--- src/rtl/cache_fill_fsm_pkg.sv ---
// ----------------------------------------------------------------------------
// cache_fill_fsm_pkg
//   Shared definitions for the cache block-fill engine: default geometry of a
//   cache block, memory read latency and the fill state encoding. The cache
//   arrays and the cache/memory interface import the same constants so that
//   block size and state encodings stay consistent across the slice.
// ----------------------------------------------------------------------------
package cache_fill_fsm_pkg;

    // Byte-address width of the memory system.
    localparam int CFF_ADDR_W          = 16;

    // 16-bit words per cache block; a block is 2*CFF_WORDS_PER_BLOCK bytes.
    localparam int CFF_WORDS_PER_BLOCK = 8;

    // Cycles from a memory read request to memory_data_valid.
    localparam int CFF_MEM_LATENCY     = 4;

    // Byte-offset bits inside one block (low address bits cleared for base).
    localparam int CFF_BLOCK_OFFSET_W  = $clog2(2 * CFF_WORDS_PER_BLOCK);

    // Fill controller states. Encodings are shared with the interface logic.
    typedef enum logic {
        IDLE = 1'b0,
        FILL = 1'b1
    } fill_state_e;

endpackage : cache_fill_fsm_pkg

--- src/rtl/cache_fill_fsm_fill_counter.sv ---
// ----------------------------------------------------------------------------
// cache_fill_fsm_fill_counter
//   Width-parameterised up-counter used by the fill engine for both the
//   request index and the receive index. Synchronous clear has priority over
//   the increment enable; the asynchronous active-low reset forces zero.
//
// Ports
//   clk_i   in   1      clock, rising edge
//   rst_ni  in   1      asynchronous reset, active low
//   clr_i   in   1      synchronous clear (wins over en_i)
//   en_i    in   1      increment by one this cycle
//   cnt_o   out  WIDTH  current count
// ----------------------------------------------------------------------------
module cache_fill_fsm_fill_counter #(
    parameter int WIDTH = 3
) (
    input  logic             clk_i,
    input  logic             rst_ni,
    input  logic             clr_i,
    input  logic             en_i,
    output logic [WIDTH-1:0] cnt_o
);

    logic [WIDTH-1:0] cnt_q;
    logic [WIDTH-1:0] cnt_d;

    always_comb begin
        cnt_d = cnt_q;
        if (clr_i) begin
            cnt_d = '0;
        end else if (en_i) begin
            cnt_d = cnt_q + WIDTH'(1);
        end
    end

    always_ff @(posedge clk_i or negedge rst_ni) begin
        if (!rst_ni) begin
            cnt_q <= '0;
        end else begin
            cnt_q <= cnt_d;
        end
    end

    assign cnt_o = cnt_q;

endmodule : cache_fill_fsm_fill_counter

--- src/rtl/cache_fill_fsm.sv ---
// ----------------------------------------------------------------------------
// cache_fill_fsm
//   Memory-side block fill engine shared by the I- and D-cache. When the
//   interface reports a miss, the whole block containing miss_address_i is
//   read from the pipelined memory, one 16-bit word per request, and each
//   returned word is written into the cache data array. The tag/valid write
//   accompanies the final data write of the block.
//
//   The first request goes out combinationally in the miss cycle itself, so
//   with the default geometry the requests occupy cycles 0..7, data returns
//   in cycles 4..11 and fsm_busy_o is high for cycles 0..11.
//
// Ports
//   clk_i                in   1       clock, rising edge
//   rst_ni               in   1       asynchronous reset, active low
//   miss_detected_i      in   1       a cache miss is pending
//   miss_address_i       in   ADDR_W  byte address that missed
//   memory_data_valid_i  in   1       memory read data valid this cycle
//   fsm_busy_o           out  1       fill in progress; also memory enable
//   mem_req_o            out  1       read request issued this cycle
//   memory_address_o     out  ADDR_W  byte address of the 16-bit word read
//   write_data_array_o   out  1       write returned word into data array
//   write_tag_array_o    out  1       write tag/valid for the filled block
//   word_offset_o        out  IDX_W   word index for write_data_array_o
// ----------------------------------------------------------------------------
module cache_fill_fsm
    import cache_fill_fsm_pkg::*;
#(
    parameter int ADDR_W          = CFF_ADDR_W,
    parameter int WORDS_PER_BLOCK = CFF_WORDS_PER_BLOCK
) (
    input  logic                               clk_i,
    input  logic                               rst_ni,
    input  logic                               miss_detected_i,
    input  logic [ADDR_W-1:0]                  miss_address_i,
    input  logic                               memory_data_valid_i,
    output logic                               fsm_busy_o,
    output logic                               mem_req_o,
    output logic [ADDR_W-1:0]                  memory_address_o,
    output logic                               write_data_array_o,
    output logic                               write_tag_array_o,
    output logic [$clog2(WORDS_PER_BLOCK)-1:0] word_offset_o
);

    // Word index width, and one extra bit on the request counter so it can
    // sit at WORDS_PER_BLOCK once every request of the block has been sent.
    localparam int IDX_W = $clog2(WORDS_PER_BLOCK);
    localparam int REQ_W = IDX_W + 1;
    localparam int OFF_W = $clog2(2 * WORDS_PER_BLOCK);

    localparam logic [REQ_W-1:0] REQ_END  = REQ_W'(WORDS_PER_BLOCK);
    localparam logic [IDX_W-1:0] IDX_LAST = IDX_W'(WORDS_PER_BLOCK - 1);

    fill_state_e        state_q;
    fill_state_e        state_d;
    logic [ADDR_W-1:0]  base_q;
    logic [ADDR_W-1:0]  base_d;
    logic [REQ_W-1:0]   req_cnt_q;
    logic [IDX_W-1:0]   rcv_cnt_q;

    logic [ADDR_W-1:0]  miss_base;
    logic [IDX_W-1:0]   req_idx;
    logic               miss_accept;
    logic               fill_done;

    // Block-aligned base of the missing address.
    assign miss_base = {miss_address_i[ADDR_W-1:OFF_W], {OFF_W{1'b0}}};

    // Once all requests are out the counter rests at REQ_END; keep the
    // address pointing at the last word rather than running past the block.
    assign req_idx = (req_cnt_q == REQ_END) ? IDX_LAST : req_cnt_q[IDX_W-1:0];

    assign miss_accept = (state_q == IDLE) && miss_detected_i;

    // The final data write and the tag write happen together; that same
    // cycle ends the fill and clears both counters.
    assign fill_done = write_tag_array_o;

    // ------------------------------------------------------------------
    // State register
    // ------------------------------------------------------------------
    always_ff @(posedge clk_i or negedge rst_ni) begin
        if (!rst_ni) begin
            state_q <= IDLE;
        end else begin
            state_q <= state_d;
        end
    end

    // ------------------------------------------------------------------
    // Next-state logic
    // ------------------------------------------------------------------
    always_comb begin
        state_d = state_q;
        case (state_q)
            IDLE: begin
                if (miss_detected_i) begin
                    state_d = FILL;
                end
            end
            FILL: begin
                if (fill_done) begin
                    state_d = IDLE;
                end
            end
            default: state_d = IDLE;
        endcase
    end

    // ------------------------------------------------------------------
    // Output logic
    // ------------------------------------------------------------------
    // Outputs are also forced low while reset is asserted, so a miss that is
    // still being presented during reset cannot raise busy or a request.
    always_comb begin
        fsm_busy_o         = 1'b0;
        mem_req_o          = 1'b0;
        memory_address_o   = '0;
        write_data_array_o = 1'b0;
        write_tag_array_o  = 1'b0;
        word_offset_o      = '0;
        if (rst_ni) begin
            case (state_q)
                IDLE: begin
                    // First request of a fill leaves in the miss cycle.
                    if (miss_detected_i) begin
                        fsm_busy_o       = 1'b1;
                        mem_req_o        = 1'b1;
                        memory_address_o = miss_base;
                    end
                end
                FILL: begin
                    fsm_busy_o         = 1'b1;
                    mem_req_o          = (req_cnt_q != REQ_END);
                    memory_address_o   = base_q + ADDR_W'({req_idx, 1'b0});
                    write_data_array_o = memory_data_valid_i;
                    word_offset_o      = rcv_cnt_q;
                    write_tag_array_o  = memory_data_valid_i && (rcv_cnt_q == IDX_LAST);
                end
                default: ;
            endcase
        end
    end

    // ------------------------------------------------------------------
    // Block base: captured on the miss that starts the fill, then held so
    // later changes on the miss inputs do not disturb the running fill.
    // ------------------------------------------------------------------
    always_comb begin
        base_d = base_q;
        if (miss_accept) begin
            base_d = miss_base;
        end
    end

    always_ff @(posedge clk_i or negedge rst_ni) begin
        if (!rst_ni) begin
            base_q <= '0;
        end else begin
            base_q <= base_d;
        end
    end

    // ------------------------------------------------------------------
    // Request and receive counters
    // ------------------------------------------------------------------
    cache_fill_fsm_fill_counter #(
        .WIDTH (REQ_W)
    ) u_req_cnt (
        .clk_i  (clk_i),
        .rst_ni (rst_ni),
        .clr_i  (fill_done),
        .en_i   (mem_req_o),
        .cnt_o  (req_cnt_q)
    );

    cache_fill_fsm_fill_counter #(
        .WIDTH (IDX_W)
    ) u_rcv_cnt (
        .clk_i  (clk_i),
        .rst_ni (rst_ni),
        .clr_i  (fill_done),
        .en_i   (write_data_array_o),
        .cnt_o  (rcv_cnt_q)
    );

endmodule : cache_fill_fsm
--- config.mk ---
export PLATFORM = asap7
export DESIGN_NAME = cache_fill_fsm
export DESIGN_NICKNAME = d
export VERILOG_FILES = /design/src/rtl/cache_fill_fsm_pkg.sv /design/src/rtl/cache_fill_fsm_fill_counter.sv /design/src/rtl/cache_fill_fsm.sv
export SDC_FILE = /design/constraint.sdc
export NUM_CORES = 1
export LEC_CHECK = 0
export ABC_AREA = 0
export BUFFER_PORTS_ARGS = -buffer_cell BUFx2_ASAP7_75t_R
export CAP_MARGIN = 20
export CORE_MARGIN = 1
export CORE_UTILIZATION = 51
export CORNER = TC
export CTS_CLUSTER_SIZE = 28
export DETAILED_ROUTE_END_ITERATION = 12
export MAX_ROUTING_LAYER = M5
export PLACE_DENSITY_LB_ADDON = 0.15
export SYNTH_ARGS = -nofsm -noshare
export SYNTH_HDL_FRONTEND = slang
export SYNTH_SLANG_ARGS = --single-unit
--- constraint.sdc ---
# times in ps, capacitances in fF
create_clock -name clk_i -period 290 [get_ports clk_i]
set_input_delay 43.5 -clock clk_i [delete_from_list [all_inputs] [get_ports clk_i]]
set_output_delay 43.5 -clock clk_i [all_outputs]
set_load 0.5 [all_outputs]
==> results of run 1 <==
-- synthesized netlist by cell type, drive strengths merged, types with 2 or more instances --
library cell  number
AND2               2
AND3              14
AO21              13
AOI21              3
BUF                8
DFFASRHQN         20
INV               20
NAND2              4
NOR2              15
OA21              13
OA211              2
OAI21              4
OR2                2
OR3                3
OR4                2
-- power by group through the flow --
stage,sequential (uW),clock (uW),combinational (uW)
2_1_floorplan,172,0,136
3_3_place_gp,174,0,178
3_5_place_dp,176,0,181
4_1_cts,169,39.4,196
5_1_grt,171,41.6,210
6_report,168,39.2,199
-- per-stage QoR --
| stage | setup TNS (ps) | worst slack, ps | instance area [um2] | utilization |
|---|---|---|---|---|
| 2_1_floorplan | 0 | 55.00 | 17.80 | - |
| 3_3_place_gp | 0 | 45.60 | 21.40 | 0.6595 |
| 3_5_place_dp | 0 | 43.81 | 21.40 | 0.6595 |
| 4_1_cts | -0.4984 | -0.4984 | 22.18 | 0.6833 |
| 5_1_grt | -3.064 | -3.064 | 22.44 | 0.6914 |
| 6_report | 0 | 4.533 | 22.44 | 0.6914 |
-- registers in the layout, indices dropped and copies added, names as in the netlist --
signal           cells
base_q              12
state_q              1
u_rcv_cnt.cnt_o      3
u_req_cnt.cnt_o      4
-- worst max-delay path by stage --
stage,startpoint,to,slack [ps],cells past startpoint
finish,state_q,write_tag_array_o,5,5
global placement,rst_ni,mem_req_o,46,6
floorplan,u_req_cnt.cnt_o[0],mem_req_o,55,4
global route,state_q,write_tag_array_o,-3,5
CTS,state_q,mem_req_o,-0.5,5
detailed placement,rst_ni,mem_req_o,44,6
-- what timing repair did --
| action | CTS | global route |
|---|---|---|
| endpoints found under the setup margin | 11 | 10 |
| pin swaps | 5 | 2 |
| gates resized for setup | 2 | 1 |
| hold buffers | 0 | 0 |
| setup buffers | 5 | 3 |
| endpoints found under the hold margin | 0 | 0 |
-- worst reg2reg max path, stage by stage, from the launching register on --
cell,delay (ps)
DFFASRHQNx1,68
BUFx3,26
OR4x1,38
OR3x2,37
BUFx3,24
OA211x2,39
-- area by class of cell --
class	instances	area, um2	share of cell area
clock inverter	1	0.07290	0.003249
sequential	20	7.582	0.3379
timing repair buffer	49	3.849	0.1715
multi-input combinational	80	7.655	0.3411
tap	42	1.225	0.05458
tie	21	0.9185	0.04094
clock buffer	3	0.2187	0.009747
inverter	20	0.9185	0.04094
-- logic make-up after synthesis --
group	Yosys count	synth area share
compound gates	35	0.2070
xor+xnor	2	0.01890
buf+inv	28	0.09708
flops	20	0.4467
other cells	2	0.005155
simple gates	43	0.2251
-- metal layers --
metal | track usage | vias to the layer above | wire (um)
M5 | 0.03706 | 0 | 22
M2 | 0.1593 | 700 | 121
M3 | 0.1401 | 79 | 164
M4 | 0.01471 | 28 | 21
M1 | - | 526 | -
M6 | - | 0 | 0
M7 | - | - | 0
==> metrics.txt, run 1 <==
Fillers=195; initial drt markers=47; leading cell type in the layout, fill and taps excluded=BUFx2; clock tree buffer depth=2; critical path peak fanout=3; Cell Chain, Critical Path=BUFx3 -> OR4x1 -> OR3x2 -> INVx1 -> BUFx2; R2R Path Start=state_q; most frequent cells in the layout=39 x BUFx2, 20 x DFFASRHQNx1, 20 x TIEHIx1; # IOs=43; CTS tree=built; max-cap viol count=0; Pwr Total=405.9 uW; Max Slew Vio Count=0; worst clock skew=2.889 ps; fin crit share=0.9844; Rel. slew slack=0.7275; Cell variety after synth=23; nets=215; Async S/R FF share, synth=1.000; post-synthesis cell count=130; ys flop type=DFFASRHQNx1; Die Span X=7.768 um; Yosys top cell by area=DFFASRHQNx1; clock-pin slew on the worst setup and hold paths=38 ps; die area=~60 um2; RSZ-0062 raised after global routing=true; clk root buf=BUFx2; TritonCTS buffer count=3; RePlAce Congestion=0.5372; FP Rows=21; Worst Setup Start Kind=register; vias per cell=5.648; post-synth top area share=0.4467; crit path time final=~290 ps; status=finished, final reports clean; worst hold path type=in2async; buffers and inverters on the worst path=3; Sw Ratio=0.3564; drt wl/cell=1.398 um; Critical-path top delay cell=DFFASRHQNx1; total gr overflow=0; critical path capture point type=primary output; first-pass GRT wire length=555 um; WP data required=247 ps; Setup Viol. Count Final=0; critical path arrival=~240 ps; Power Density=18090 nW/um2; H-tree levels=1; diode count=0; clock share of power=0.096; sequential share of the synthesized area=0.4467; starting density of the core=0.5229; Critical R2R Capture=u_req_cnt.cnt_o[2]; worst slew pin tran=87.19 ps; Non-Filler Instances=between 200 and 250; Fmax=3.503 GHz; port bufs=37; vias=between 1000 and 1500; Final Hold Vio Count=0; final hold slack=3.993 ps; Crit path largest cell delay=68 ps; CP top delay family=simple AND/OR/NAND/NOR gates; Clock Latency Late Sink=47 ps; Detail Placement HPWL=between 200 and 250 um; Setup CP Type=reg2out; largest net degree at the start of global routing=36; DRT Wirelength=330 um; drt pass-1 iters=3; Int Pwr=261.2 uW; Net Switching=144.7 uW; Yosys Warn Count=1; worst-case reg-to-reg path depth=5; synth top area cells=DFFASRHQNx1 45%, OA21x2 7.8%, NOR2x1 7.7%; R2R setup slack=59 ps; core area=32.46 um2; dpl cells=around 220; P&R area growth vs syn=32.22%; synthesized area=16.97 um2; Final ANT Viol Nets=0; Leak Pwr=0.01610 uW; vias in the first global route=1365; Gate power share=0.490; DRC=0; Synth Area per Inst=0.1305 um2; CTS sink cnt=20; share of layout cells above drive strength 1=0.4021; sequential share of power=0.414; GRT Util Overall=0.09329; Peak VDD IR=9.412 mV; Die Ht=around 7.8 um; synthesized flop and latch total=20
Power figures use the tool's default switching activity.
==> run 2, diff against run 1 <==
- CORE_UTILIZATION: 51 -> 53
- CTS_BUF_LIST: default -> BUFx8_ASAP7_75t_R
- CTS_CLUSTER_DIAMETER: default -> 25
==> metrics.txt, run 2 (same netlist as run 1, synthesis figures left out) <==
hold_buf cts=0 (unchanged); RePlAce Congestion=0.5429 (+1.1%); P&R area growth vs syn=32.82%; DRT Wirelength=345 um (+4.5%); worst hold path type=in2async; Max Slew Vio Count=0 (unchanged); diode count=0 (unchanged); Die Span X=7.658 um (-1.4%); Fmax=3.478 GHz (-0.72%); Non-Filler Instances=231 (-2.1%); R2R Path Start=state_q; clock share of power=0.165 (+0.069); Rel. slew slack=0.7084 (-0.01911); FP Rows=20 (-4.8%); CP Launch Point=state_q; GRT Util Overall=0.09277 (-0.0005207); # IOs=43 (unchanged); critical path capture point type=primary output; sequential share of power=0.383 (-0.031); WL M2=113 um (-6.6%); Final ANT Viol Nets=0 (unchanged); clock tree buffer depth=2 (unchanged); CTS tree=built; CTS sink cnt=20 (unchanged); max reg flops=12 (unchanged); Worst Setup Start Kind=register; total gr overflow=0 (unchanged); Sw Ratio=0.3306 (-0.02583); first-pass GRT wire length=543 um (-2.2%); Largest Register=base_q; Gate power share=0.452 (-0.038); Net Switching=146.0 uW (+0.89%); drt pass-1 iters=4 (+1); initial drt markers=31 (-34%); most frequent cells in the layout=37 x BUFx2, 20 x DFFASRHQNx1, 20 x TIEHIx1; core area=30.33 um2 (-6.6%); starting density of the core=0.5596 (+0.03671); Detail Placement HPWL=255.7 um (+5.4%); final hold slack=18.99 ps (+15.00 ps); max-cap viol count=0 (unchanged); H-tree levels=1 (unchanged); R2R setup slack=61 ps (+2 ps); nets=212 (-1.4%); WL M3=182 um (+11%); TritonCTS buffer count=3 (unchanged); Leak Pwr=0.01617 uW (+0.46%); clk root buf=BUFx8; crit path time final=287.5 ps (+2.058 ps); worst slew pin tran=93.30 ps (+6.114 ps); Fillers=168 (-14%); Routed M4 length=28 um (+33%); vias in the first global route=1318 (-3.4%); clock-pin slew on the worst setup and hold paths=15 ps (-23 ps); fin crit share=0.9915 (+0.007097); DRC=0 (unchanged); status=finished, final reports clean; worst clock skew=1.309 ps (-1.580 ps); Power Density=19590 nW/um2 (+8.3%); vias per cell=5.814 (+2.9%); share of layout cells above drive strength 1=0.3979 (-0.004156); Clock Latency Late Sink=44 ps (-2 ps); Int Pwr=295.6 uW (+13%); die area=58.65 um2 (-2.8%); Final WS setup=2.475 ps (-2.058 ps); leading cell type in the layout, fill and taps excluded=BUFx2; critical path arrival=244 ps (+2 ps); setup slack at placement=44.33 ps (+0.5143 ps); setup tns final=0 ps (unchanged); Final Hold Vio Count=0 (unchanged); dpl cells=223 (-0.45%); vias=1343 (+0.75%); WP data required=247 ps (about the same); largest net degree at the start of global routing=36 (unchanged); Die Ht=7.658 um (-1.4%); critical path peak fanout=7 (+4); drt wl/cell=1.494 um (+6.8%); Peak VDD IR=12.21 mV (+30%); highest metal used=M5; port bufs=37 (unchanged); Setup CP Type=reg2out; Setup Viol. Count Final=0 (unchanged)
run 2: changes by cell type in the layout (fill, tap and decap cells not counted):
cell	previous run	this run
BUFx2	39	37
BUFx3	11	8
BUFx5	1	0
BUFx8	0	4
INVx3	1	0
NAND2x1	4	3
NAND2x2	0	1
run 2: critical path: stages, from the launching register on:
cell and delay, ps:
DFFASRHQNx1 67, OR4x1 51, OR3x2 50, INVx1 13, BUFx2 18
run 2: path summary, 6_finish.rpt:
path / end / cells past startpoint
worst max-delay path: write_tag_array_o / 4
worst min-delay path: base_q[4] / 2
worst max register to register: base_q[4] / 3
worst min register to register: base_q[9] / 2
max in group asynchronous: u_req_cnt.cnt_o[0] / 2
min in group clk_i: base_q[15] / 3
run 2: power by group through the flow:
stage	registers (uW)	clock network (uW)	logic [uW]
floorplan	172	0	136
global placement	173	0	179
detailed placement	175	0	183
CTS	170	73.4	194
global route	171	76.1	210
finish	169	73.0	199
run 2: repair_timing:
| action | CTS | global route |
|---|---|---|
| pin swaps | 0 | 1 |
| resized for setup | 0 | 1 |
| setup buffers | 2 | 2 |
| endpoints found under the hold margin | 0 | 0 |
| setup endpoints to repair | 2 | 5 |
run 2: area by class of cell:
class	instances	area, um2	area share
clock buffers	4	0.6998	0.03105
inverters	20	0.9185	0.04075
multi-input cells	80	7.713	0.3422
flip-flops and latches	20	7.582	0.3364
well taps	40	1.166	0.05175
tie cells	21	0.9185	0.04075
repair buffers	46	3.543	0.1572
run 2: through the flow:
stage | cell area [um2] | utilization | power [uW]
final | 22.54 | 0.7433 | 441.6
after global routing | 22.54 | 0.7433 | 457.5
after CTS | 22.31 | 0.7356 | 437.1
after detailed placement | 21.43 | 0.7067 | 358.2
after global placement | 21.43 | 0.7067 | 352.0
after floorplan | 17.80 | - | 308.8
run 2: metal layers:
| metal | global-route usage | vias to the layer above |
|---|---|---|
| M1 | - | 520 |
| M2 | 0.1352 | 703 |
| M3 | 0.1565 | 93 |
| M4 | 0.01979 | 27 |
| M5 | 0.03463 | 0 |
| M6 | - | 0 |
| M7 | - | - |
==> run 3, diff against run 2 <==
- CELL_PAD_IN_SITES_DETAIL_PLACEMENT: default -> 0
- CELL_PAD_IN_SITES_GLOBAL_PLACEMENT: default -> 1
- CORE_UTILIZATION: 53 -> 40
==> metrics.txt, run 3 (same netlist as run 1, synthesis figures left out) <==
Pwr Total=429.7 uW (-2.7%); GRT Util Overall=0.08031 (-0.01246); fin crit share=0.9601 (-0.03135); Rel. slew slack=0.7143 (+0.005860); P&R area growth vs syn=34.88%; leading cell type in the layout, fill and taps excluded=BUFx2; Clock Latency Late Sink=44 ps (about the same); core area=40.24 um2 (+33%); area occupied by multi-input gates=7.655 um2 (-0.76%); worst clock skew=1.482 ps (+0.1730 ps); Die Ht=8.513 um (+11%); vias=1344 (+0.074%); Final ANT Viol Nets=0 (unchanged); FP Rows=23 (+15%); clock-pin slew on the worst setup and hold paths=15 ps (about the same); drt pass-1 iters=3 (-1); critical path arrival=235 ps (-9 ps); diode count=0 (unchanged); RSZ-0062 raised after global routing=false; Leak Pwr=0.01677 uW (+3.7%); worst slew pin tran=91.43 ps (-1.875 ps); first-pass GRT wire length=557 um (+2.6%); initial drt markers=72 (+130%); max reg flops=12 (unchanged); die area=72.47 um2 (+24%); nets=216 (+1.9%); clock tree buffer depth=2 (unchanged); hold_buf cts=0 (unchanged); DRT Wirelength=346 um (+0.29%); Critical-path top delay cell=DFFASRHQNx1; Detail Placement HPWL=253.6 um (-0.82%); most frequent cells in the layout=37 x BUFx2, 20 x DFFASRHQNx1, 20 x TIEHIx1; crit path time final=278.4 ps (-9.093 ps); Largest Register=base_q; drt wl/cell=1.442 um (-3.5%); RePlAce Congestion=0.5467 (+0.70%); Routed M4 length=27 um (-3.6%); TritonCTS buffer count=3 (unchanged); # IOs=43 (unchanged); buffers and inverters on the worst path=2 (unchanged); critical path peak fanout=3 (-4); DRC=0 (unchanged); clk root buf=BUFx8; Peak VDD IR=6.412 mV (-47%); critical path capture point type=primary output; port bufs=37 (unchanged); CTS tree=built; Final Hold Vio Count=0 (unchanged); Power Density=18770 nW/um2 (-4.2%); vias in the first global route=1304 (-1.1%); Crit path largest cell delay=60 ps (-7 ps); starting density of the core=0.4217 (-0.1379); CTS sink cnt=20 (unchanged); CP top delay family=simple AND/OR/NAND/NOR gates; Die Span X=8.513 um (+11%); Setup CP Type=reg2out; WP data required=247 ps (about the same); share of layout cells above drive strength 1=0.4021 (+0.004156); worst hold path type=in2async; status=finished, final reports clean; WL M2=131 um (+16%); total gr overflow=0 (unchanged); max-cap viol count=0 (unchanged); Worst Setup Start Kind=register; Fillers=242 (+44%); WL M3=168 um (-7.7%); setup tns final=0 ps (unchanged); largest net degree at the start of global routing=36 (unchanged); highest metal used=M5; sequential cell area=7.582 um2 (unchanged); vias per cell=5.600 (-3.7%); H-tree levels=1 (unchanged); Setup Viol. Count Final=0 (unchanged); Fmax=3.592 GHz (+3.3%); Max Slew Vio Count=0 (unchanged); Cell Chain, Critical Path=INVx1 -> OR4x1 -> OR2x2 -> AND2x2 -> BUFx2
## run 3: cell count changes in the layout (fill, tap and decap cells not counted)
| cell | change |
|---|---|
| BUFx3 | +3 |
| BUFx6f | +1 |
| BUFx8 | -1 |
| NAND2x1 | +1 |
| NAND2x2 | -1 |
## run 3: routing by layer
layer,GRT usage,vias up
M2,0.1365,721
M6,-,0
M4,0.01549,24
M5,0.02813,0
M3,0.1211,72
M1,-,527
M7,-,-
## run 3: final timing paths
kind                                 endpoint  cells after the start  slack, ps               start
max reg2reg                u_req_cnt.cnt_o[1]                      4         62             state_q
min                                base_q[11]                      2         18              rst_ni
max                                 mem_req_o                      5         12  u_req_cnt.cnt_o[0]
min in group clk_i                 base_q[15]                      3         35  miss_address_i[15]
max in group asynchronous          base_q[14]                      2        254              rst_ni
min reg2reg                         base_q[5]                      2         73           base_q[5]
## run 3: repair_timing
item	CTS	global route
setup endpoints to repair	7	7
resized for setup	1	2
pin swaps	2	4
setup buffers	3	6
cloned	0	0
## run 3: per-stage QoR
step           area, um2  instances  hold slack (ps)    util  setup slack (ps)
5_1_grt            22.89        240            19.59  0.5688             2.492
4_1_cts            22.34        234            18.54  0.5551            0.2675
6_report           22.89        240            18.15  0.5688             11.57
2_1_floorplan      17.80        149            22.34       -             55.00
3_5_place_dp       21.52        228            66.84  0.5348             42.80
3_3_place_gp       21.52        228            66.20  0.5348             44.27
## run 3: report_power, final
part | switching, uW | internal (uW) | total (uW)
logic | 85.2 | 114 | 199
clock network | 25.2 | 35.3 | 60.5
registers | 33.1 | 137 | 170
## run 3: area by class of cell
class                      count  share of cell area
clock buffer                   3             0.02293
sequential                    20              0.3312
tie                           21             0.04013
multi-input combinational     80              0.3344
timing repair buffer          50              0.1726
tap                           46             0.05860
inverter                      20             0.04013
